==> src/rtl/sc_phase_generator.sv <==
// -----------------------------------------------------------------------------
// sc_phase_generator
//
// Generates the two non-overlapping switch phases (phi1, phi2) for the
// switched-capacitor filter. It also generates an early-falling phi1 (phi1e)
// for bottom-plate sampling. Phase width and dead time are programmable in
// clk cycles. They are latched only at the start of each filter cycle. A
// disable request always lets the current cycle run to its end.
//
// Ports
//   clk          in   system clock; all state updates on the rising edge
//   rst_n        in   asynchronous active-low reset
//   en           in   run request; level, sampled on the rising edge
//   half_period  in   phi1/phi2 high time in clks (values < 2 behave as 2)
//   dead_time    in   non-overlap gap in clks (value 0 behaves as 1)
//   phi1         out  phase 1 switch drive
//   phi1e        out  early phase 1; falls one clk before phi1
//   phi2         out  phase 2 switch drive
//   busy         out  high whenever the sequencer is not idle
//   cycle_done   out  one-clk pulse after each completed phi1/phi2 cycle
// -----------------------------------------------------------------------------
module sc_phase_generator #(
   parameter int CNT_W = 8
) (
   input  logic             clk,
   input  logic             rst_n,
   input  logic             en,
   input  logic [CNT_W-1:0] half_period,
   input  logic [CNT_W-1:0] dead_time,
   output logic             phi1,
   output logic             phi1e,
   output logic             phi2,
   output logic             busy,
   output logic             cycle_done
);

   typedef enum logic [2:0] {
      IDLE = 3'd0,
      PH1  = 3'd1,
      DT12 = 3'd2,
      PH2  = 3'd3,
      DT21 = 3'd4
   } state_t;

   localparam logic [CNT_W-1:0] ONE = CNT_W'(1);
   localparam logic [CNT_W-1:0] TWO = CNT_W'(2);

   state_t           state_q, state_d;
   logic [CNT_W-1:0] cnt_q, cnt_d;
   logic [CNT_W-1:0] hp_q, hp_d;
   logic [CNT_W-1:0] dt_q, dt_d;

   logic phi1_q, phi1_d;
   logic phi1e_q, phi1e_d;
   logic phi2_q, phi2_d;
   logic busy_q, busy_d;
   logic done_q, done_d;

   // Clamped configuration. It is only consumed on entry to PH1.
   logic [CNT_W-1:0] hp_clamp;
   logic [CNT_W-1:0] dt_clamp;

   assign hp_clamp = (half_period < TWO) ? TWO : half_period;
   assign dt_clamp = (dead_time == '0) ? ONE : dead_time;

   // Next-state logic. Every state is timed by the single down-counter. A
   // state is left on the cycle its counter reads zero, so a load of N-1
   // gives exactly N cycles in that state.
   always_comb begin
      // NOTE: every signal gets a default before the case, so no path leaves
      // one unassigned and no latch is inferred.
      state_d = state_q;
      cnt_d   = cnt_q;
      hp_d    = hp_q;
      dt_d    = dt_q;
      done_d  = 1'b0;

      unique case (state_q)
         IDLE: begin
            if (en) begin
               state_d = PH1;
               hp_d    = hp_clamp;
               dt_d    = dt_clamp;
               cnt_d   = hp_clamp - ONE;
            end
         end
         PH1: begin
            if (cnt_q == '0) begin
               state_d = DT12;
               cnt_d   = dt_q - ONE;
            end else begin
               cnt_d = cnt_q - ONE;
            end
         end
         DT12: begin
            if (cnt_q == '0) begin
               state_d = PH2;
               cnt_d   = hp_q - ONE;
            end else begin
               cnt_d = cnt_q - ONE;
            end
         end
         PH2: begin
            if (cnt_q == '0) begin
               state_d = DT21;
               cnt_d   = dt_q - ONE;
            end else begin
               cnt_d = cnt_q - ONE;
            end
         end
         DT21: begin
            if (cnt_q == '0) begin
               done_d = 1'b1;
               if (en) begin
                  // Relatch: config changes take effect only here.
                  state_d = PH1;
                  hp_d    = hp_clamp;
                  dt_d    = dt_clamp;
                  cnt_d   = hp_clamp - ONE;
               end else begin
                  state_d = IDLE;
                  cnt_d   = '0;
               end
            end else begin
               cnt_d = cnt_q - ONE;
            end
         end
         default: begin
            state_d = IDLE;
            cnt_d   = '0;
         end
      endcase

      // Outputs are decoded from the next state and registered. The ports
      // then change on the same edge as the state, with no decode glitches.
      phi1_d  = (state_d == PH1);
      phi1e_d = (state_d == PH1) && (cnt_d != '0);
      phi2_d  = (state_d == PH2);
      busy_d  = (state_d != IDLE);
   end

   // NOTE: sequential state uses non-blocking assignments only, so every flop
   // samples the values from before the edge.
   always_ff @(posedge clk or negedge rst_n) begin
      if (!rst_n) begin
         // NOTE: all state, including the latched config, is reset. A mid-cycle
         // reset therefore kills the phases at once and restarts from known
         // defaults.
         state_q <= IDLE;
         cnt_q   <= '0;
         hp_q    <= TWO;
         dt_q    <= ONE;
         phi1_q  <= 1'b0;
         phi1e_q <= 1'b0;
         phi2_q  <= 1'b0;
         busy_q  <= 1'b0;
         done_q  <= 1'b0;
      end else begin
         state_q <= state_d;
         cnt_q   <= cnt_d;
         hp_q    <= hp_d;
         dt_q    <= dt_d;
         phi1_q  <= phi1_d;
         phi1e_q <= phi1e_d;
         phi2_q  <= phi2_d;
         busy_q  <= busy_d;
         done_q  <= done_d;
      end
   end

   assign phi1       = phi1_q;
   assign phi1e      = phi1e_q;
   assign phi2       = phi2_q;
   assign busy       = busy_q;
   assign cycle_done = done_q;

endmodule

==> config.mk <==
export PLATFORM = ihp-sg13g2
export DESIGN_NAME = sc_phase_generator
export DESIGN_NICKNAME = d
export VERILOG_FILES = /design/src/rtl/sc_phase_generator.sv
export SDC_FILE = /design/constraint.sdc
export NUM_CORES = 1
export LEC_CHECK = 0
export BUFFER_PORTS_ARGS = -buffer_cell sg13g2_buf_2
export CORE_UTILIZATION = 30
export CTS_BUF_LIST = sg13g2_buf_2
export CTS_CLUSTER_DIAMETER = 80
export CTS_CLUSTER_SIZE = 6
export DETAILED_ROUTE_END_ITERATION = 8
export SLEW_MARGIN = 10
export SYNTH_ARGS = -nofsm -noshare
export SYNTH_HDL_FRONTEND = slang
export SYNTH_SLANG_ARGS = --single-unit
==> constraint.sdc <==
create_clock -name clk -period 2.1 [get_ports clk]
set_input_delay 0.525 -clock clk [delete_from_list [all_inputs] [get_ports clk]]
set_output_delay 0.525 -clock clk [all_outputs]
set_load 0.03 [all_outputs]
==> ihp-sg13g2_excerpts/config.mk <==
# From ihp-sg13g2/config.mk (excerpt)
# The design's config.mk overrides what is set with ?=.
export DONT_USE_CELLS += \
sg13g2_lgcp_1 \
sg13g2_sighold \
sg13g2_slgcp_1 \
sg13g2_dfrbp_2
export MIN_ROUTING_LAYER    ?= Metal2
export MAX_ROUTING_LAYER    ?= Metal5
==> ihp-sg13g2_excerpts/tech.lef <==
# From ihp-sg13g2/lef/sg13g2_tech.lef (excerpt)
LAYER Metal2
  TYPE ROUTING ;
  DIRECTION VERTICAL ;
  PITCH 0.48 ;
  WIDTH 0.20 ;
END Metal2
LAYER Metal3
  TYPE ROUTING ;
  DIRECTION HORIZONTAL ;
  PITCH 0.42 ;
  WIDTH 0.20 ;
END Metal3
LAYER Metal4
  TYPE ROUTING ;
  DIRECTION VERTICAL ;
  PITCH 0.48 ;
  WIDTH 0.20 ;
END Metal4
LAYER Metal5
  TYPE ROUTING ;
  DIRECTION HORIZONTAL ;
  PITCH 0.42 ;
  WIDTH 0.20 ;
END Metal5
# From ihp-sg13g2/lef/sg13g2_stdcell.lef (excerpt)
SITE CoreSite
  CLASS CORE ;
  SIZE 0.48 BY 3.78 ;
END CoreSite
==> ihp-sg13g2_excerpts/setRC.tcl <==
# From ihp-sg13g2/setRC.tcl (excerpt)
# kohm/um and pF/um, for estimates until the routed wires are extracted.
set_layer_rc -layer Metal2 -resistance 2.53519E-03 -capacitance 1.69121E-04
set_layer_rc -layer Metal3 -resistance 1.54329E-03 -capacitance 1.82832E-04
set_layer_rc -layer Metal4 -resistance 6.31424E-04 -capacitance 1.66454E-04
set_layer_rc -layer Metal5 -resistance 6.84051E-04 -capacitance 8.57431E-05
set_wire_rc -signal -resistance 2.07259E-03 -capacitance 1.73072E-04
set_wire_rc -clock -resistance 2.48603E-03 -capacitance 1.44812E-04
==> ihp-sg13g2_excerpts/cells.lib <==
/* Parts of the Liberty data used for synthesis and timing (excerpt, values as in the source). It
   holds, for a selection of cell families, the type with the most total area after synthesis (run
   1). It also covers part of the worst setup path after synthesis (run 1). Delay tables are given
   for some arcs of that path, cut to the rows and columns near its slews and loads. Of an arc's
   conditions, only those that set its delay on the path are kept. Further tables are examples, with
   their first few index points only. Other cells, attributes and tables are omitted. */
/* ihp-sg13g2/lib/sg13g2_stdcell_typ_1p20V_25C.lib */
library (sg13g2_stdcell_typ_1p20V_25C) {
  delay_model : table_lookup;
  capacitive_load_unit (1,pf);
  leakage_power_unit : "1pW";
  time_unit : "1ns";
  voltage_unit : "1V";
  input_threshold_pct_fall : 50;
  input_threshold_pct_rise : 50;
  nom_temperature : 25;
  nom_voltage : 1.2;
  output_threshold_pct_fall : 50;
  output_threshold_pct_rise : 50;
  slew_lower_threshold_pct_fall : 20;
  slew_lower_threshold_pct_rise : 20;
  slew_upper_threshold_pct_fall : 80;
  slew_upper_threshold_pct_rise : 80;
  operating_conditions (sg13g2_stdcell_typ_1p20V_25C) {
    process : 1;
    temperature : 25;
    voltage : 1.2;
  }
  lu_table_template (TIMING_DELAY_7x7ds1) {
    variable_1 : input_net_transition;
    variable_2 : total_output_net_capacitance;
  }
  power_lut_template (passive_POWER_7x1ds1) {
    variable_1 : input_transition_time;
  }
  cell (sg13g2_a21o_1) {
    area : 12.7008;
    pin (X) {
      direction : "output";
      function : "((A1*A2)+B1)";
      max_capacitance : 0.3;
      timing () {
        related_pin : "A2";
        timing_sense : positive_unate;
        timing_type : combinational;
        when : "!B1";
        cell_fall (TIMING_DELAY_7x7ds1) {
          index_1 ("0.0186, 0.0966, 0.174");
          index_2 ("0.001, 0.0234");
          values ( \
            "0.100553, 0.165033", \
            "0.131804, 0.196942", \
            "0.153553, 0.220067" \
          );
        }
      }
    }
    pin (A1) {
      direction : "input";
      capacitance : 0.00271758;
      rise_capacitance : 0.00270998;
      fall_capacitance : 0.00272519;
    }
    pin (A2) {
      direction : "input";
      capacitance : 0.00280734;
      rise_capacitance : 0.00285139;
      fall_capacitance : 0.00276328;
    }
    pin (B1) {
      direction : "input";
      capacitance : 0.00263163;
      rise_capacitance : 0.00269596;
      fall_capacitance : 0.00256731;
    }
  }
  cell (sg13g2_a21oi_1) {
    area : 9.072;
    pin (Y) {
      direction : "output";
      function : "!((A1*A2)+B1)";
      max_capacitance : 0.3;
      timing () {
        related_pin : "A2";
        timing_sense : negative_unate;
        timing_type : combinational;
        cell_fall (TIMING_DELAY_7x7ds1) {
          index_1 ("0.0186, 0.0966, 0.174");
          index_2 ("0.001, 0.0234");
          values ( \
            "0.0437264, 0.138243", \
            "0.0725252, 0.175583", \
            "0.0914559, 0.207923" \
          );
        }
      }
    }
    pin (A1) {
      direction : "input";
      capacitance : 0.00301392;
      rise_capacitance : 0.00298592;
      fall_capacitance : 0.00304192;
    }
    pin (A2) {
      direction : "input";
      capacitance : 0.00304949;
      rise_capacitance : 0.00309582;
      fall_capacitance : 0.00300316;
    }
    pin (B1) {
      direction : "input";
      capacitance : 0.00287829;
      rise_capacitance : 0.0029488;
      fall_capacitance : 0.00280779;
    }
  }
  cell (sg13g2_a22oi_1) {
    area : 10.8486;
    pin (Y) {
      direction : "output";
      function : "!((A1*A2)+(B1*B2))";
      max_capacitance : 0.3;
      timing () {
        related_pin : "A2";
        timing_sense : negative_unate;
        timing_type : combinational;
        when : "(A1 * B1)";
        cell_rise (TIMING_DELAY_7x7ds1) {
          index_1 ("0.0186, 0.0966, 0.174");
          index_2 ("0.001, 0.0234");
          values ( \
            "0.0613914, 0.19217", \
            "0.0914372, 0.225951", \
            "0.110246, 0.254308" \
          );
        }
      }
    }
    pin (A1) {
      direction : "input";
      capacitance : 0.00310361;
      rise_capacitance : 0.00308057;
      fall_capacitance : 0.00312665;
    }
    pin (A2) {
      direction : "input";
      capacitance : 0.00309569;
      rise_capacitance : 0.00314706;
      fall_capacitance : 0.00304433;
    }
    pin (B1) {
      direction : "input";
      capacitance : 0.00303787;
      rise_capacitance : 0.00317505;
      fall_capacitance : 0.0029007;
    }
    pin (B2) {
      direction : "input";
      capacitance : 0.00301539;
      rise_capacitance : 0.00307879;
      fall_capacitance : 0.002952;
    }
  }
  cell (sg13g2_dfrbpq_1) {
    area : 48.9888;
    cell_leakage_power : 510.516;
    pin (Q) {
      direction : "output";
      function : "IQ";
      max_capacitance : 0.3;
    }
    pin (CLK) {
      direction : "input";
      capacitance : 0.00276968;
      rise_capacitance : 0.00296935;
      fall_capacitance : 0.00253673;
      internal_power () {
        rise_power (passive_POWER_7x1ds1) {
          index_1 ("0.0186, 0.0966");
          values ( \
            "0.0110468, 0.0106605" \
          );
        }
      }
    }
    pin (D) {
      direction : "input";
      capacitance : 0.00141962;
      rise_capacitance : 0.00140953;
      fall_capacitance : 0.00142972;
    }
    pin (RESET_B) {
      direction : "input";
      capacitance : 0.00508666;
      rise_capacitance : 0.00509659;
      fall_capacitance : 0.00507838;
    }
    ff (IQ,IQN) {
      clear : "RESET_B'";
      clocked_on : "CLK";
      next_state : "D";
    }
  }
  cell (sg13g2_mux2_1) {
    area : 18.144;
    cell_leakage_power : 246.339;
    pin (X) {
      direction : "output";
      function : "(!S*A0)+(S*A1)";
      max_capacitance : 0.3;
    }
    pin (A0) {
      direction : "input";
      capacitance : 0.00278055;
      rise_capacitance : 0.00282301;
      fall_capacitance : 0.00273808;
    }
    pin (A1) {
      direction : "input";
      capacitance : 0.00288461;
      rise_capacitance : 0.0029269;
      fall_capacitance : 0.00284232;
    }
    pin (S) {
      direction : "input";
      capacitance : 0.00505031;
      rise_capacitance : 0.00509659;
      fall_capacitance : 0.00500403;
    }
  }
  cell (sg13g2_nand2_1) {
    area : 7.2576;
    cell_leakage_power : 81.2456;
    pin (Y) {
      direction : "output";
      function : "!(A*B)";
      max_capacitance : 0.3;
    }
    pin (A) {
      direction : "input";
      capacitance : 0.00288593;
      rise_capacitance : 0.00292764;
      fall_capacitance : 0.00284422;
    }
    pin (B) {
      direction : "input";
      capacitance : 0.00297812;
      rise_capacitance : 0.00309603;
      fall_capacitance : 0.0028602;
    }
  }
  cell (sg13g2_nand4_1) {
    area : 10.8864;
    pin (Y) {
      direction : "output";
      function : "!(A*B*C*D)";
      max_capacitance : 0.3;
      timing () {
        related_pin : "D";
        timing_sense : negative_unate;
        timing_type : combinational;
        cell_fall (TIMING_DELAY_7x7ds1) {
          index_1 ("0.0186, 0.0966, 0.174");
          index_2 ("0.001, 0.0234");
          values ( \
            "0.0829563, 0.26089", \
            "0.108794, 0.289985", \
            "0.1265, 0.313436" \
          );
        }
      }
    }
    pin (A) {
      direction : "input";
      capacitance : 0.00287103;
      rise_capacitance : 0.00290247;
      fall_capacitance : 0.00283958;
    }
    pin (B) {
      direction : "input";
      capacitance : 0.00301034;
      rise_capacitance : 0.00310698;
      fall_capacitance : 0.00291369;
    }
    pin (C) {
      direction : "input";
      capacitance : 0.00302907;
      rise_capacitance : 0.00313842;
      fall_capacitance : 0.00291972;
    }
    pin (D) {
      direction : "input";
      capacitance : 0.00299934;
      rise_capacitance : 0.00312127;
      fall_capacitance : 0.00287742;
    }
  }
  cell (sg13g2_nor3_1) {
    area : 9.072;
    pin (Y) {
      direction : "output";
      function : "!(A+B+C)";
      max_capacitance : 0.3;
      timing () {
        related_pin : "A";
        timing_sense : negative_unate;
        timing_type : combinational;
        cell_rise (TIMING_DELAY_7x7ds1) {
          index_1 ("0.0186, 0.0966");
          index_2 ("0.001, 0.0234");
          values ( \
            "0.0767666, 0.275602", \
            "0.10234, 0.302984" \
          );
        }
      }
    }
    pin (A) {
      direction : "input";
      capacitance : 0.00301098;
      rise_capacitance : 0.00297013;
      fall_capacitance : 0.00305182;
    }
    pin (B) {
      direction : "input";
      capacitance : 0.00302226;
      rise_capacitance : 0.00301265;
      fall_capacitance : 0.00303188;
    }
    pin (C) {
      direction : "input";
      capacitance : 0.00289876;
      rise_capacitance : 0.00297618;
      fall_capacitance : 0.00282134;
    }
  }
  cell (sg13g2_o21ai_1) {
    area : 9.072;
    cell_leakage_power : 126.64;
    pin (Y) {
      direction : "output";
      function : "!((A1+A2)*B1)";
      max_capacitance : 0.3;
    }
    pin (A1) {
      direction : "input";
      capacitance : 0.00337155;
      rise_capacitance : 0.00346418;
      fall_capacitance : 0.00327892;
    }
    pin (A2) {
      direction : "input";
      capacitance : 0.0033406;
      rise_capacitance : 0.00352754;
      fall_capacitance : 0.00315366;
    }
    pin (B1) {
      direction : "input";
      capacitance : 0.00320963;
      rise_capacitance : 0.00329962;
      fall_capacitance : 0.00311964;
    }
  }
  cell (sg13g2_or3_1) {
    area : 12.7008;
    pin (X) {
      direction : "output";
      function : "(A+B+C)";
      max_capacitance : 0.3;
      timing () {
        related_pin : "A";
        timing_sense : positive_unate;
        timing_type : combinational;
        cell_fall (TIMING_DELAY_7x7ds1) {
          index_1 ("0.0186, 0.0966");
          index_2 ("0.001, 0.0234");
          values ( \
            "0.132965, 0.207909", \
            "0.159973, 0.235072" \
          );
        }
      }
    }
    pin (A) {
      direction : "input";
      capacitance : 0.00259423;
      rise_capacitance : 0.00260481;
      fall_capacitance : 0.00258366;
    }
    pin (B) {
      direction : "input";
      capacitance : 0.00252763;
      rise_capacitance : 0.00256438;
      fall_capacitance : 0.00249088;
    }
    pin (C) {
      direction : "input";
      capacitance : 0.00240308;
      rise_capacitance : 0.00249939;
      fall_capacitance : 0.00230678;
    }
  }
  cell (sg13g2_xnor2_1) {
    area : 14.5152;
    cell_leakage_power : 194.767;
    pin (Y) {
      direction : "output";
      function : "!(A^B)";
      max_capacitance : 0.3;
    }
    pin (A) {
      direction : "input";
      capacitance : 0.00562179;
      rise_capacitance : 0.00565498;
      fall_capacitance : 0.0055886;
    }
    pin (B) {
      direction : "input";
      capacitance : 0.00508831;
      rise_capacitance : 0.00510961;
      fall_capacitance : 0.00506701;
    }
  }
}
Word-level counts from Yosys, hierarchy flattened

Cells that the tools add are included.

Bits of input ports: 19
Word-level logic and storage cells: 53
Flip-flop bits (word level): 32
Output and inout port bits: 5

Reduce and logical (&&, ||, !) cells: 9
Magnitude comparators: 1
Equality and inequality tests: 7
Add/sub/neg operators: 4
Mux-type cells: 23

Operator list:

| kind                                                        | number |
|---|---|
| two-way mux 8 bit                                           | 11 |
| one-hot mux 8 bit (2 select lines)                          | 2 |
| one-hot mux 8 bit (4 select lines)                          | 1 |
| subtractor 8 x 1 -> 8 bit (second input constant)           | 4 |
| logical NOT 8 bit                                           | 2 |
| two-way mux 3 bit                                           | 5 |
| one-hot mux 3 bit (5 select lines)                          | 1 |
| equality test 3 x 2 -> 1 bit (second input constant)        | 3 |
| less-than comparator 8 x 2 -> 1 bit (second input constant) | 1 |
| nonzero test 8 bit                                          | 1 |
| equality test 3 x 1 -> 1 bit (second input constant)        | 2 |
| equality test 3 bit (second input constant)                 | 1 |
| logical NOT 3 bit                                           | 1 |
| two-way mux 1 bit                                           | 3 |
| nonzero test 3 bit                                          | 1 |
| inequality test 2 bit (second input constant)               | 1 |
| AND reduction 2 bit                                         | 1 |
| nonzero test 2 bit                                          | 1 |
| OR reduction 2 bit                                          | 1 |
| logical AND 1 bit                                           | 1 |

Logic depth before layout (Yosys ltp)

Gate-level depths: netlist (run 1).

Depth after elaboration: 8
Depth in mapped cells: 8
Depth with buffers taken out: 7

Worst setup path before layout (run 1)

No wires, ideal clock.

Kind: in2reg
Start point: input half_period[0]
End point: register phi1e_q, in the netlist phi1e
Stages: 7
Setup slack: 0.630 ns
Arrival time: 1.344 ns
Buffers on the path: 0
Setup time: 0.126 ns
Required time: 1.974 ns
Cells stage by stage: or3_1 or2_1 a21o_1 a22oi_1 nand4_1 nor3_1 a21oi_1

Cells in the longest elaborated chain, start to end: 8
Elaborated cells between the ends (all ways): 9
Those cells by class: add/sub (1); order compare (1); mux (5); reduce/logical (2)

Ends and longest elaborated chain:

| item                                   | line    | source |
|---|---|---|
| start: declaration                     | 28      | `input logic [CNT_W-1:0] half_period,` |
| less-than comparator 8 x 2 -> 1 bit    | 63      | `assign hp_clamp = (half_period < TWO) ? TWO : half_period;` |
| two-way mux 8 bit (*)                  | 63      |  |
| subtractor 8 x 1 -> 8 bit (*)          | 84, 119 |  |
| two-way mux 8 bit                      | 114     | `if (en) begin` |
| two-way mux 8 bit                      | 112     | `if (cnt_q == '0) begin` |
| one-hot mux 8 bit (4 select lines) (*) | 78      | `unique case (state_q)` |
| via cnt_d[6]                           | 49      | `logic [CNT_W-1:0] cnt_q, cnt_d;` |
| nonzero test 8 bit (*)                 | 137     | `phi1e_d = (state_d == PH1) && (cnt_d != '0);` |
| logical AND 1 bit (*)                  | 137     |  |
| via phi1e_d                            | 54      | `logic phi1e_q, phi1e_d;` |
| end signal: assignment                 | 164     | `phi1e_q <= phi1e_d;` |
| end: declaration                       | 54      |  |

Mark *: on every way through the listed nets, which the timed path passes. The rest lies on a longest branch.
A chain may end at the register's enable or synchronous reset.

Worst setup path after layout (run 1)

Start point: register cnt_q[0]
End point: register phi1e_q, in the netlist phi1e

Cells in the longest elaborated chain, start to end: 5
Elaborated cells between the ends (all ways): 15
Those cells by class: add/sub (1); eq/ne (1); mux (10); reduce/logical (3)

Ends and longest elaborated chain:

| item                                                           | line | source |
|---|---|---|
| start: declaration                                             | 49   |  |
| start signal: assignment                                       | 160  | `cnt_q <= cnt_d;` |
| subtractor 8 x 1 -> 8 bit or logical NOT 8 bit (tied branches) | --   |  |
| two-way mux 8 bit, on equally long branches                    | --   |  |
| one-hot mux 8 bit (4 select lines) (*)                         | 78   |  |
| via cnt_d[6]                                                   | 49   |  |
| nonzero test 8 bit (*)                                         | 137  |  |
| logical AND 1 bit (*)                                          | 137  |  |
| via phi1e_d                                                    | 54   |  |

Marked as above.

The excerpt's cells in the synthesized netlist (run 1)

Cells by type:

| cell             | number | total area (um^2) |
|---|---|---|
| dfrbpq_1         | 32     | 1567.6 |
| mux2_1           | 15     | 272.2 |
| o21ai_1          | 22     | 199.6 |
| nand2_1          | 16     | 116.1 |
| xnor2_1          | 8      | 116.1 |
| a22oi_1          | 8      | 86.8 |
| a21oi_1          | 9      | 81.6 |
| nor3_1           | 8      | 72.6 |
| nand4_1          | 5      | 54.4 |
| a21o_1           | 4      | 50.8 |
| or3_1            | 4      | 50.8 |
| other types (22) | 96     | 1021.5 |
| total            | 227    | 3690.2 |

Cell delays on the worst setup path before layout (run 1)

No wires, ideal clock.

Kind: in2reg
Input arrival: 0.5250 ns

Arc by arc:

| cell    | timing arc | edges        | slew at the input (ns) | fanout | load (pF) | arc delay (ns) |
|---|---|---|---|---|---|---|
| or3_1   | A to X     | fall to fall | 0.0000                 | 5      | 0.0148    | 0.1729 |
| or2_1   | A to X     | fall to fall | 0.0696                 | 3      | 0.0089    | 0.1349 |
| a21o_1  | A2 to X    | fall to fall | 0.0457                 | 1      | 0.0030    | 0.1173 |
| a22oi_1 | A2 to Y    | fall to rise | 0.0279                 | 1      | 0.0031    | 0.0774 |
| nand4_1 | D to Y     | rise to fall | 0.0690                 | 2      | 0.0045    | 0.1276 |
| nor3_1  | A to Y     | fall to rise | 0.0917                 | 1      | 0.0031    | 0.1195 |
| a21oi_1 | A2 to Y    | rise to fall | 0.0828                 | 1      | 0.0014    | 0.0694 |

Arrival time: 1.3439 ns
Required time: 1.9737 ns
Setup slack: 0.6298 ns

==> results.yml, run 1 <==
outcome:
  status: "finished clean"
yosys:
  synth_comb_area_leader: "simple AND/OR/NAND/NOR gates"
  synth-xor-area-share: 0.05900
  avgSynthCellArea_um2: 16.26
  synth_top_area_frac: 0.4248
  synth_compound_area_frac: 0.1332
  synth.most_common_cell: "dfrbpq_1"
  ys_top_cells_by_area: "dfrbpq_1 42%, mux2_1 7.4%, o21ai_1 5.4%"
  syn_nets: 246
  synth_ff_type: "dfrbpq_1"
  synth_commonest_cells: "32 x dfrbpq_1, 22 x o21ai_1, 16 x nand2_1, 15 x mux2_1, 15 x nor2_1"
  ys_seq_elements: 32
  yosysWarningCount: 1
  synthCells: 227
  synth_mux_area_frac: 0.07375
  yosysTopAreaCell: "dfrbpq_1"
  synth-simple-area-share: 0.2714
  ys_seq_area_frac: 0.4248
  synth.distinct_cells: 33
  syn_area_um2: 3690
worst_setup_path:
  worst-path-buf-inv: 1
  crit_type: "reg -> reg"
  crit_cells: 8
  worstPathRequired_ns: 2.23
  r2r_setup_slack_ns: 0.47
  slowest_stage: "nand3_1"
  reg2reg_depth: 8
  worstPathMaxFanout: 8
  cp-start-kind: "flop"
  crit_start: "cnt_q[0]"
  timing.rr.start: "cnt_q[0]"
  endpoint_kind: "flop"
  critPathCapture: "phi1e"
  r2r_end: "phi1e"
  critical_path_arrival_ns: 1.77
  critPathTopFamily: "simple AND/OR/NAND/NOR gates"
  crit_path_max_incr_delay_ns: 0.29
  path_cells: "nor3_2 > nand3_1 > a21oi_1 > buf_1 > a22oi_1 > nand4_1 > nor3_1 > a21oi_1"
  crit_top_cell: "a21oi_1"
floorplan:
  die_w_um: 145.9
  fp.dieH_um: 145.9
  core_area_um2: 11680
  pin_count: 24
  die-area_um2: 21290
  row_count: 28
  num_tap_cells: 0
  start_util: 0.3158
sta:
  final-setup-viol-count: 0
  rsz0062_at_grt: "false"
  drv_fanout: 0
  fin_crit_sh: 0.7782
  fin_hold_ws_ns: 0.3312
  setup-tns-final_ns: 0
  tightest_slew_ns: 0.3457
  period_minus_slack_ns: 1.634
  hold_viol: 0
  maxSlewHeadroom: 0.8621
  drv_slew: 0
  final.setup_skew_ns: 0.01254
  fmax_mhz: 611.9
global_routing:
  grt_pass1_wl_mm: 11.04
  grt_pass1_vias: 1815
  antenna_found_initial: 0
  grt_overflow: 0
  grt_max_degree: 9
  grt_use_total: 0.04686
clock_tree:
  cts_resized: 0
  clock_latency_ns: 0.25
  ctsHoldBuffers: 0
  clk_pin_slew_ns: 0.06
  root_buffer: "buf_2"
  clockBufferDepth: 2
  post-cts-setup-buffers: 0
  cts_tree: "done"
  cts_sinks: 32
  cts-buffers-inserted: 9
  htreeDepth: 3
layout:
  layout-drive-gt1-share: 0.1629
  fin_cells: 264
  num_antenna_cells: 0
  fin_nets: 285
  final.fill_count: 793
  multiInputGateArea_um2: 1983
  finalCoreUtilization: 0.3398
  areaGrowthSynthToFinish_pct: 7.571
  regArea_um2: 1568
drt:
  first_pass_iters: 4
  drt_wl_total_mm: 6.942
  drc: 0
  vias: 1741
  via_per_inst: 6.595
  first_iter_violations: 95
  wl_per_cell_um: 26.30
  drtAntennaViolNets: 0
placement:
  hpwl_mm: 5.677
  dpl.cell_count: 255
  port_buffers: 23
  place_congestion: 0.4738
power:
  leakagePower_uw: 0.4901
  p_total_uw: 2499
  ir_worst_vdd_v: 0.004223
  cellPowerDensity_nw_per_um2: 629.6
worst_hold_path:
  hold_path_class: "reg -> reg"
run:
  maxCapViolCount: 0
[metrics by stage]
step	area [um^2]	worst slack (ns)
2_1_floorplan	3690	0.6298
3_3_place_gp	3888	0.4088
3_5_place_dp	3888	0.4058
4_1_cts	3970	0.4658
5_1_grt	3970	0.3324
6_report	3970	0.4657
[routing by layer]
layer	GRT usage	wire length [um]	up-vias
Metal3	0.07910	3154	34
Metal2	0.1121	3614	781
Metal4	0	173	0
Metal5	0	0	-
Metal1	-	-	926
[flip-flops by register name, indices dropped and copies added (netlist names)]
register	flops
cnt_q	8
dt_q	8
hp_q	8
state_q	3
busy	1
cycle_done	1
phi1	1
phi1e	1
phi2	1
[worst min path at each step]
stage,slack (ns),depth (start not counted),startpoint,end
4_1_cts,0.34,1,hp_q[7],hp_q[7]
3_3_place_gp,0.32,1,hp_q[7],hp_q[7]
3_5_place_dp,0.32,1,hp_q[7],hp_q[7]
2_1_floorplan,0.30,2,hp_q[0],hp_q[0]
5_1_grt,0.35,1,hp_q[7],hp_q[7]
6_report,0.33,1,hp_q[7],hp_q[7]
[layout by cell type, fill, tap and decap left out, drive strengths merged, types with 8 or more instances in the layout]
| cell | count |
|---|---|
| a21oi | 9 |
| a22oi | 8 |
| buf | 43 |
| dfrbpq | 32 |
| inv | 9 |
| mux2 | 15 |
| nand2 | 16 |
| nand2b | 8 |
| nor2 | 16 |
| nor3 | 10 |
| nor4 | 10 |
| o21ai | 22 |
| or2 | 9 |
| xnor2 | 8 |
[layout make-up]
cell class                      count  share of cell area
Multi-Input combinational cell    180              0.4995
Sequential cell                    32              0.3949
Timing Repair Buffer               34             0.07267
Clock buffer                        9             0.02057
Inverter                            9             0.01234
[worst register-to-register path, stage delays in order (launching register included)]
cell and delay [ns]:
dfrbpq_1 0.24, nor3_2 0.22, nand3_1 0.29, a21oi_1 0.22
buf_1 0.20, a22oi_1 0.13, nand4_1 0.09, nor3_1 0.06
a21oi_1 0.07
[where the power goes]
| part | switching, uW | total, uW | internal, uW |
|---|---|---|---|
| logic | 493 | 911 | 419 |
| registers | 164 | 1370 | 1200 |
| clock network | 136 | 220 | 83.8 |
[logic make-up after synthesis]
logic type | after synthesis
buffers and inverters | 15
AND/OR/NAND/NOR | 102
multiplexers | 15
AO/OA/AOI/OAI | 48
XOR/XNOR | 15
flip-flops | 32
(Power assumes the default switching activity.)
==> run 2: changes to the inputs <==
- ABC_AREA: unset -> 1
- clock period: 2.1 -> 1.4 ns (I/O delays scaled with it)
==> run 2 against run 1 <==
  * The run now ends with setup timing unresolved
  * Die area up 0.64%
  * Critical path depth up 4
  * Wire length up 19%
  * Clock skew down 0.0018 ns
  * Maximum frequency up 14%
  * Hold slack worse by 0.077 ns
  * Critical endpoint unchanged
==> results.yml, run 2 <==
global_routing:
  grt_use_total: 0.05324
  grt_overflow: 0
  antenna_found_initial: 0
  grt_max_degree: 9
  grt_pass1_wl_mm: 12.89
  grt_pass1_vias: 2167
layout:
  finalCoreUtilization: 0.3895
  num_antenna_cells: 0
  areaGrowthSynthToFinish_pct: 27.21
  final.fill_count: 815
  regArea_um2: 1569
  fin_nets: 412
  largestRegisters: "cnt_q: 8 flops, dt_q: 8 flops, hp_q: 8 flops"
  final_common_cell: "nand2_1"
  layout-drive-gt1-share: 0.2302
  final_cell_mix: "60 x nand2_1, 51 x buf_1, 45 x inv_1"
  multiInputGateArea_um2: 1929
placement:
  hpwl_mm: 6.508
  port_buffers: 23
  place_congestion: 0.5030
  post-place-ws_ns: -0.1188
floorplan:
  start_util: 0.3062
  fp.dieH_um: 146.4
  pin_count: 24
  row_count: 29
  die_w_um: 146.4
  core_area_um2: 12150
  die-area_um2: 21430
  num_tap_cells: 0
sta:
  finalWorstSetupSlack_ns: -0.02904
  hold_viol: 0
  period_minus_slack_ns: 1.429
  drv_fanout: 0
  tightest_slew_ns: 0.2494
  fmax_mhz: 699.8
  setup-tns-final_ns: -0.04208
  final.setup_skew_ns: 0.01077
  drv_slew: 0
  final-setup-viol-count: 3
  maxSlewHeadroom: 0.9005
  fin_crit_sh: 1.021
  rsz0062_at_grt: "true"
  fin_hold_ws_ns: 0.2543
drt:
  dr_wl_metal3_mm: 3.253
  wl_per_cell_um: 21.06
  first_iter_violations: 130
  wl_metal2_mm: 4.515
  drtAntennaViolNets: 0
  metal4WireLength_um: 465
  first_pass_iters: 5
  top_layer_used: "Metal4"
  via_per_inst: 5.453
  drc: 0
  drt_wl_total_mm: 8.234
  vias: 2132
worst_setup_path:
  r2r_end: "phi1e"
  critPathTopFamily: "simple AND/OR/NAND/NOR gates"
  worst-path-buf-inv: 2
  path_cells: "nor2_2 > nand3_1 > nor3_2 > nand3_1 > buf_4 > buf_1 > nand3_1 > nand3_1 > nor2_2 > nand2_2 > nor2_2 > a21oi_2"
  endpoint_kind: "flop"
  slowest_stage: "dfrbpq_2"
  r2r_setup_slack_ns: -0.03
  cp-start-kind: "flop"
  critical_path_arrival_ns: 1.56
  worstPathMaxFanout: 7
  timing.rr.start: "cnt_q[0]"
  crit_top_cell: "nand3_1"
  reg2reg_depth: 12
  worstPathRequired_ns: 1.53
  crit_type: "reg -> reg"
  crit_path_max_incr_delay_ns: 0.19
clock_tree:
  ctsHoldBuffers: 0
  clk_pin_slew_ns: 0.05
  clockBufferDepth: 2
  htreeDepth: 3
  cts_tree: "done"
  cts-buffers-inserted: 9
  root_buffer: "buf_2"
  cts_sinks: 32
  clock_latency_ns: 0.25
yosys:
  avgSynthCellArea_um2: 12.53
  synth.distinct_cells: 23
  ys_seq_area_frac: 0.4213
  yosysTopAreaCell: "dfrbpq_1"
  synth.most_common_cell: "nand2_1"
  yosysWarningCount: 1
  syn_area_um2: 3721
  synthCells: 297
  syn_nets: 316
  ys_top_cells_by_area: "dfrbpq_1 42%, nand2_1 14%, nor2_1 9.0%"
  ys_seq_elements: 32
  synth_top_area_frac: 0.4213
  synth_ff_type: "dfrbpq_1"
  synth_commonest_cells: "71 x nand2_1, 49 x inv_1, 46 x nor2_1, 32 x dfrbpq_1"
worst_hold_path:
  min_path_cells: 2
  hold-path-endpoint: "dt_q[0]"
  min_from: "dead_time[0]"
  hold_path_class: "in -> reg"
power:
  leakagePower_uw: 0.4814
  cellPowerDensity_nw_per_um2: 889.8
  p_total_uw: 4212
  ir_worst_vdd_v: 0.006975
outcome:
  status: "finished with violations"
  violations: "setup timing"
run:
  maxCapViolCount: 0
[run 2: area by class of cell]
type | count | area share
repair buffers | 89 | 0.1828
inverters | 51 | 0.06094
flip-flops and latches | 32 | 0.3315
multi-input cells | 210 | 0.4074
clock buffers | 9 | 0.01725
[run 2: logic make-up (layout without fill, tap and decap cells)]
group,after synthesis,count (layout),synth area share
and+or+nand+nor,165,165,0.3579
buffers and inverters,55,149,0.09069
AOI/OAI and AO/OA,33,33,0.08337
DFF,32,32,0.4213
xor gates and xnor gates,12,12,0.04681
[run 2: how the worst max path moves through the flow]
| stage | end | slack (ns) | startpoint | cells after the start |
|---|---|---|---|---|
| after floorplan | phi1e | 0.05 | half_period[2] | 11 |
| after detailed placement | phi1e | -0.12 | half_period[5] | 14 |
| after CTS | phi1e | -0.04 | cnt_q[0] | 13 |
| after global routing | phi1e | -0.15 | cnt_q[0] | 12 |
| final | phi1e | -0.03 | cnt_q[0] | 12 |
| after global placement | phi1e | -0.04 | half_period[5] | 14 |
[run 2: report_power, final]
part | internal, uW | switching [uW]
clock | 126 | 203
sequential | 1810 | 169
combinational | 810 | 1090
total | 2750 | 1460
[run 2: timing repair]
action,CTS,global route
pin swaps,15,18
endpoints found under the setup margin,15,28
resized for setup,19,30
setup buffers,9,11
[run 2: metal layers]
metal	global-route usage	vias to the layer above
Metal5	0	-
Metal4	0.002807	0
Metal3	0.07937	68
Metal2	0.1384	922
Metal1	-	1142
[run 2: stage by stage]
step | area, um^2 | instances
3_3_place_gp | 4267 | 365
2_1_floorplan | 3721 | 297
6_report | 4734 | 391
4_1_cts | 4480 | 382
3_5_place_dp | 4267 | 365
5_1_grt | 4734 | 391
[run 2: worst reg2reg max path: cells and delay by family, from the launching register on]
| kind | cells | stage delay (ns) |
|---|---|---|
| compound gates | 1 | 0.06 |
| flops | 1 | 0.19 |
| buf+inv | 2 | 0.22 |
| simple gates | 9 | 0.86 |
==> run 3: changes to the inputs <==
- CORE_UTILIZATION: 30 -> 40
- GPL_TIMING_DRIVEN: unset -> 0
==> run 3 against run 2 <==
  * The run still ends with setup timing unresolved
  * Critical path type unchanged
  * Count of clock-buffer cells in the layout unchanged
  * First-iteration DRC count decreased by 12%
  * Largest cell class unchanged
  * Sequential share of layout area increased by 0.40 points
  * Sequential power about the same
  * Flip-flop and latch count unchanged
  * Maximum frequency increased by 1.3%
  * Final area decreased by 1.1%
==> results.yml, run 3 (synthesis results as in run 2) <==
worst_setup_path:
  timing.rr.start: "cnt_q[0]"
  r2r_end: "phi1e"
  cp-start-kind: "flop"
  critical_path_arrival_ns: 1.55
  endpoint_kind: "flop"
  path_cells: "nor2_2 > nand3_1 > nor3_2 > buf_2 > nand2_2 > nor2_2 > nand2_2 > a21oi_1 > nand2_1 > nor2_2 > nand2_1 > nor2_2 > a21oi_2"
  crit_path_max_incr_delay_ns: 0.19
  crit_top_cell: "nor2_2"
  r2r_setup_slack_ns: -0.01
  crit_type: "reg -> reg"
  worstPathMaxFanout: 5
  slowest_stage: "dfrbpq_2"
  crit_start: "cnt_q[0]"
  worstPathRequired_ns: 1.54
  reg2reg_depth: 13
global_routing:
  grt_overflow: 0
  grt_max_degree: 9
  antenna_found_initial: 0
  grt_pass1_vias: 2081
  grt_pass1_wl_mm: 12.43
  grt_use_total: 0.06601
worst_hold_path:
  min_from: "dead_time[0]"
  hold-path-endpoint: "dt_q[0]"
  min_path_cells: 2
  hold_path_class: "in -> reg"
sta:
  hold_viol: 0
  drv_fanout: 0
  final-setup-viol-count: 1
  fmax_mhz: 709.1
  rsz0062_at_grt: "true"
  drv_slew: 0
  period_minus_slack_ns: 1.410
  tightest_slew_ns: 0.3328
  finalWorstSetupSlack_ns: -0.01033
  fin_crit_sh: 1.007
  maxSlewHeadroom: 0.8673
  fin_hold_ws_ns: 0.2383
  final.setup_skew_ns: 0.01031
layout:
  fin_nets: 386
  num_antenna_cells: 0
  largestRegisters: "cnt_q: 8 flops, dt_q: 8 flops, hp_q: 8 flops"
  final_common_cell: "nand2_1"
  layout-drive-gt1-share: 0.2740
  fin_cells: 365
  final_cell_mix: "49 x nand2_1, 46 x inv_1, 35 x nor2_1"
  final.fill_count: 538
  areaGrowthSynthToFinish_pct: 25.84
power:
  ir_worst_vdd_v: 0.008705
  cellPowerDensity_nw_per_um2: 888.1
  leakagePower_uw: 0.3000
  p_total_uw: 4159
floorplan:
  row_count: 25
  start_util: 0.4102
  die-area_um2: 17280
  die_w_um: 131.5
  core_area_um2: 9072
  pin_count: 24
  fp.dieH_um: 131.5
  num_tap_cells: 0
placement:
  dpl.cell_count: 329
  place_congestion: 0.4739
  hpwl_mm: 5.815
  port_buffers: 23
drt:
  dr_wl_metal3_mm: 3.112
  drtAntennaViolNets: 0
  wl_per_cell_um: 21.37
  wl_metal2_mm: 4.324
  metal4WireLength_um: 362
  drt_wl_total_mm: 7.800
  vias: 2018
  first_pass_iters: 4
  first_iter_violations: 114
  via_per_inst: 5.529
  drc: 0
clock_tree:
  cts_tree: "done"
  clockBufferDepth: 2
  root_buffer: "buf_2"
  htreeDepth: 3
  clock_latency_ns: 0.26
  cts_sinks: 32
  cts-buffers-inserted: 9
  clk_pin_slew_ns: 0.06
outcome:
  violations: "setup timing"
  status: "finished with violations"
run:
  maxCapViolCount: 0
run 3: worst max path at each step:
stage	slack (ns)	end
floorplan	0.05	phi1e
global placement	-0.26	phi1e
detailed placement	-0.73	dt_q[1]
CTS	-0.04	phi1e
global route	-0.12	phi1e
finish	-0.01	phi1e
run 3: stage by stage:
step           setup TNS [ns]  area (um^2)  utilization  setup WS, ns
2_1_floorplan               0         3721            -       0.04711
3_3_place_gp           -2.026         3930       0.4332       -0.2626
3_5_place_dp           -12.47         3995       0.4404       -0.7274
4_1_cts               -0.1252         4509       0.4970      -0.04461
5_1_grt                -1.060         4683       0.5162       -0.1153
6_report             -0.01033         4683       0.5162      -0.01033
run 3: worst max-delay path: cells and delay by family, from the launching register on:
kind	cells	cell delay, ns
simple gates	10	0.87
compound gates	2	0.12
buf+inv	1	0.13
flops	1	0.19
run 3: area by class of cell:
cell class	count	area (um^2)	share of cell area
Buffer	3	114.3	0.02441
Clock buffer	9	81.65	0.01744
Inverter	51	286.7	0.06122
Multi-Input combinational cell	210	1994	0.4258
Sequential cell	32	1571	0.3355
Timing Repair Buffer	60	635.0	0.1356
run 3: report_power, final:
| group | total (uW) | switching, uW | internal, uW |
|---|---|---|---|
| combinational | 1830 | 1030 | 796 |
| sequential | 2000 | 180 | 1820 |
| clock | 333 | 207 | 126 |
| total | 4160 | 1420 | 2740 |
run 3: repair_timing:
action                                  4_1_cts  5_1_grt
endpoints found under the setup margin       30       29
setup buffers                                20        9
resized for setup                            53       18
pin swaps                                     9       17
hold buffers                                  0        0
run 3: layer usage:
layer,up-vias,part of all wire,track usage
Metal1,1087,-,-
Metal2,890,0.55,0.1760
Metal3,41,0.40,0.09668
Metal4,0,0.046,0.001913
Metal5,-,0,0
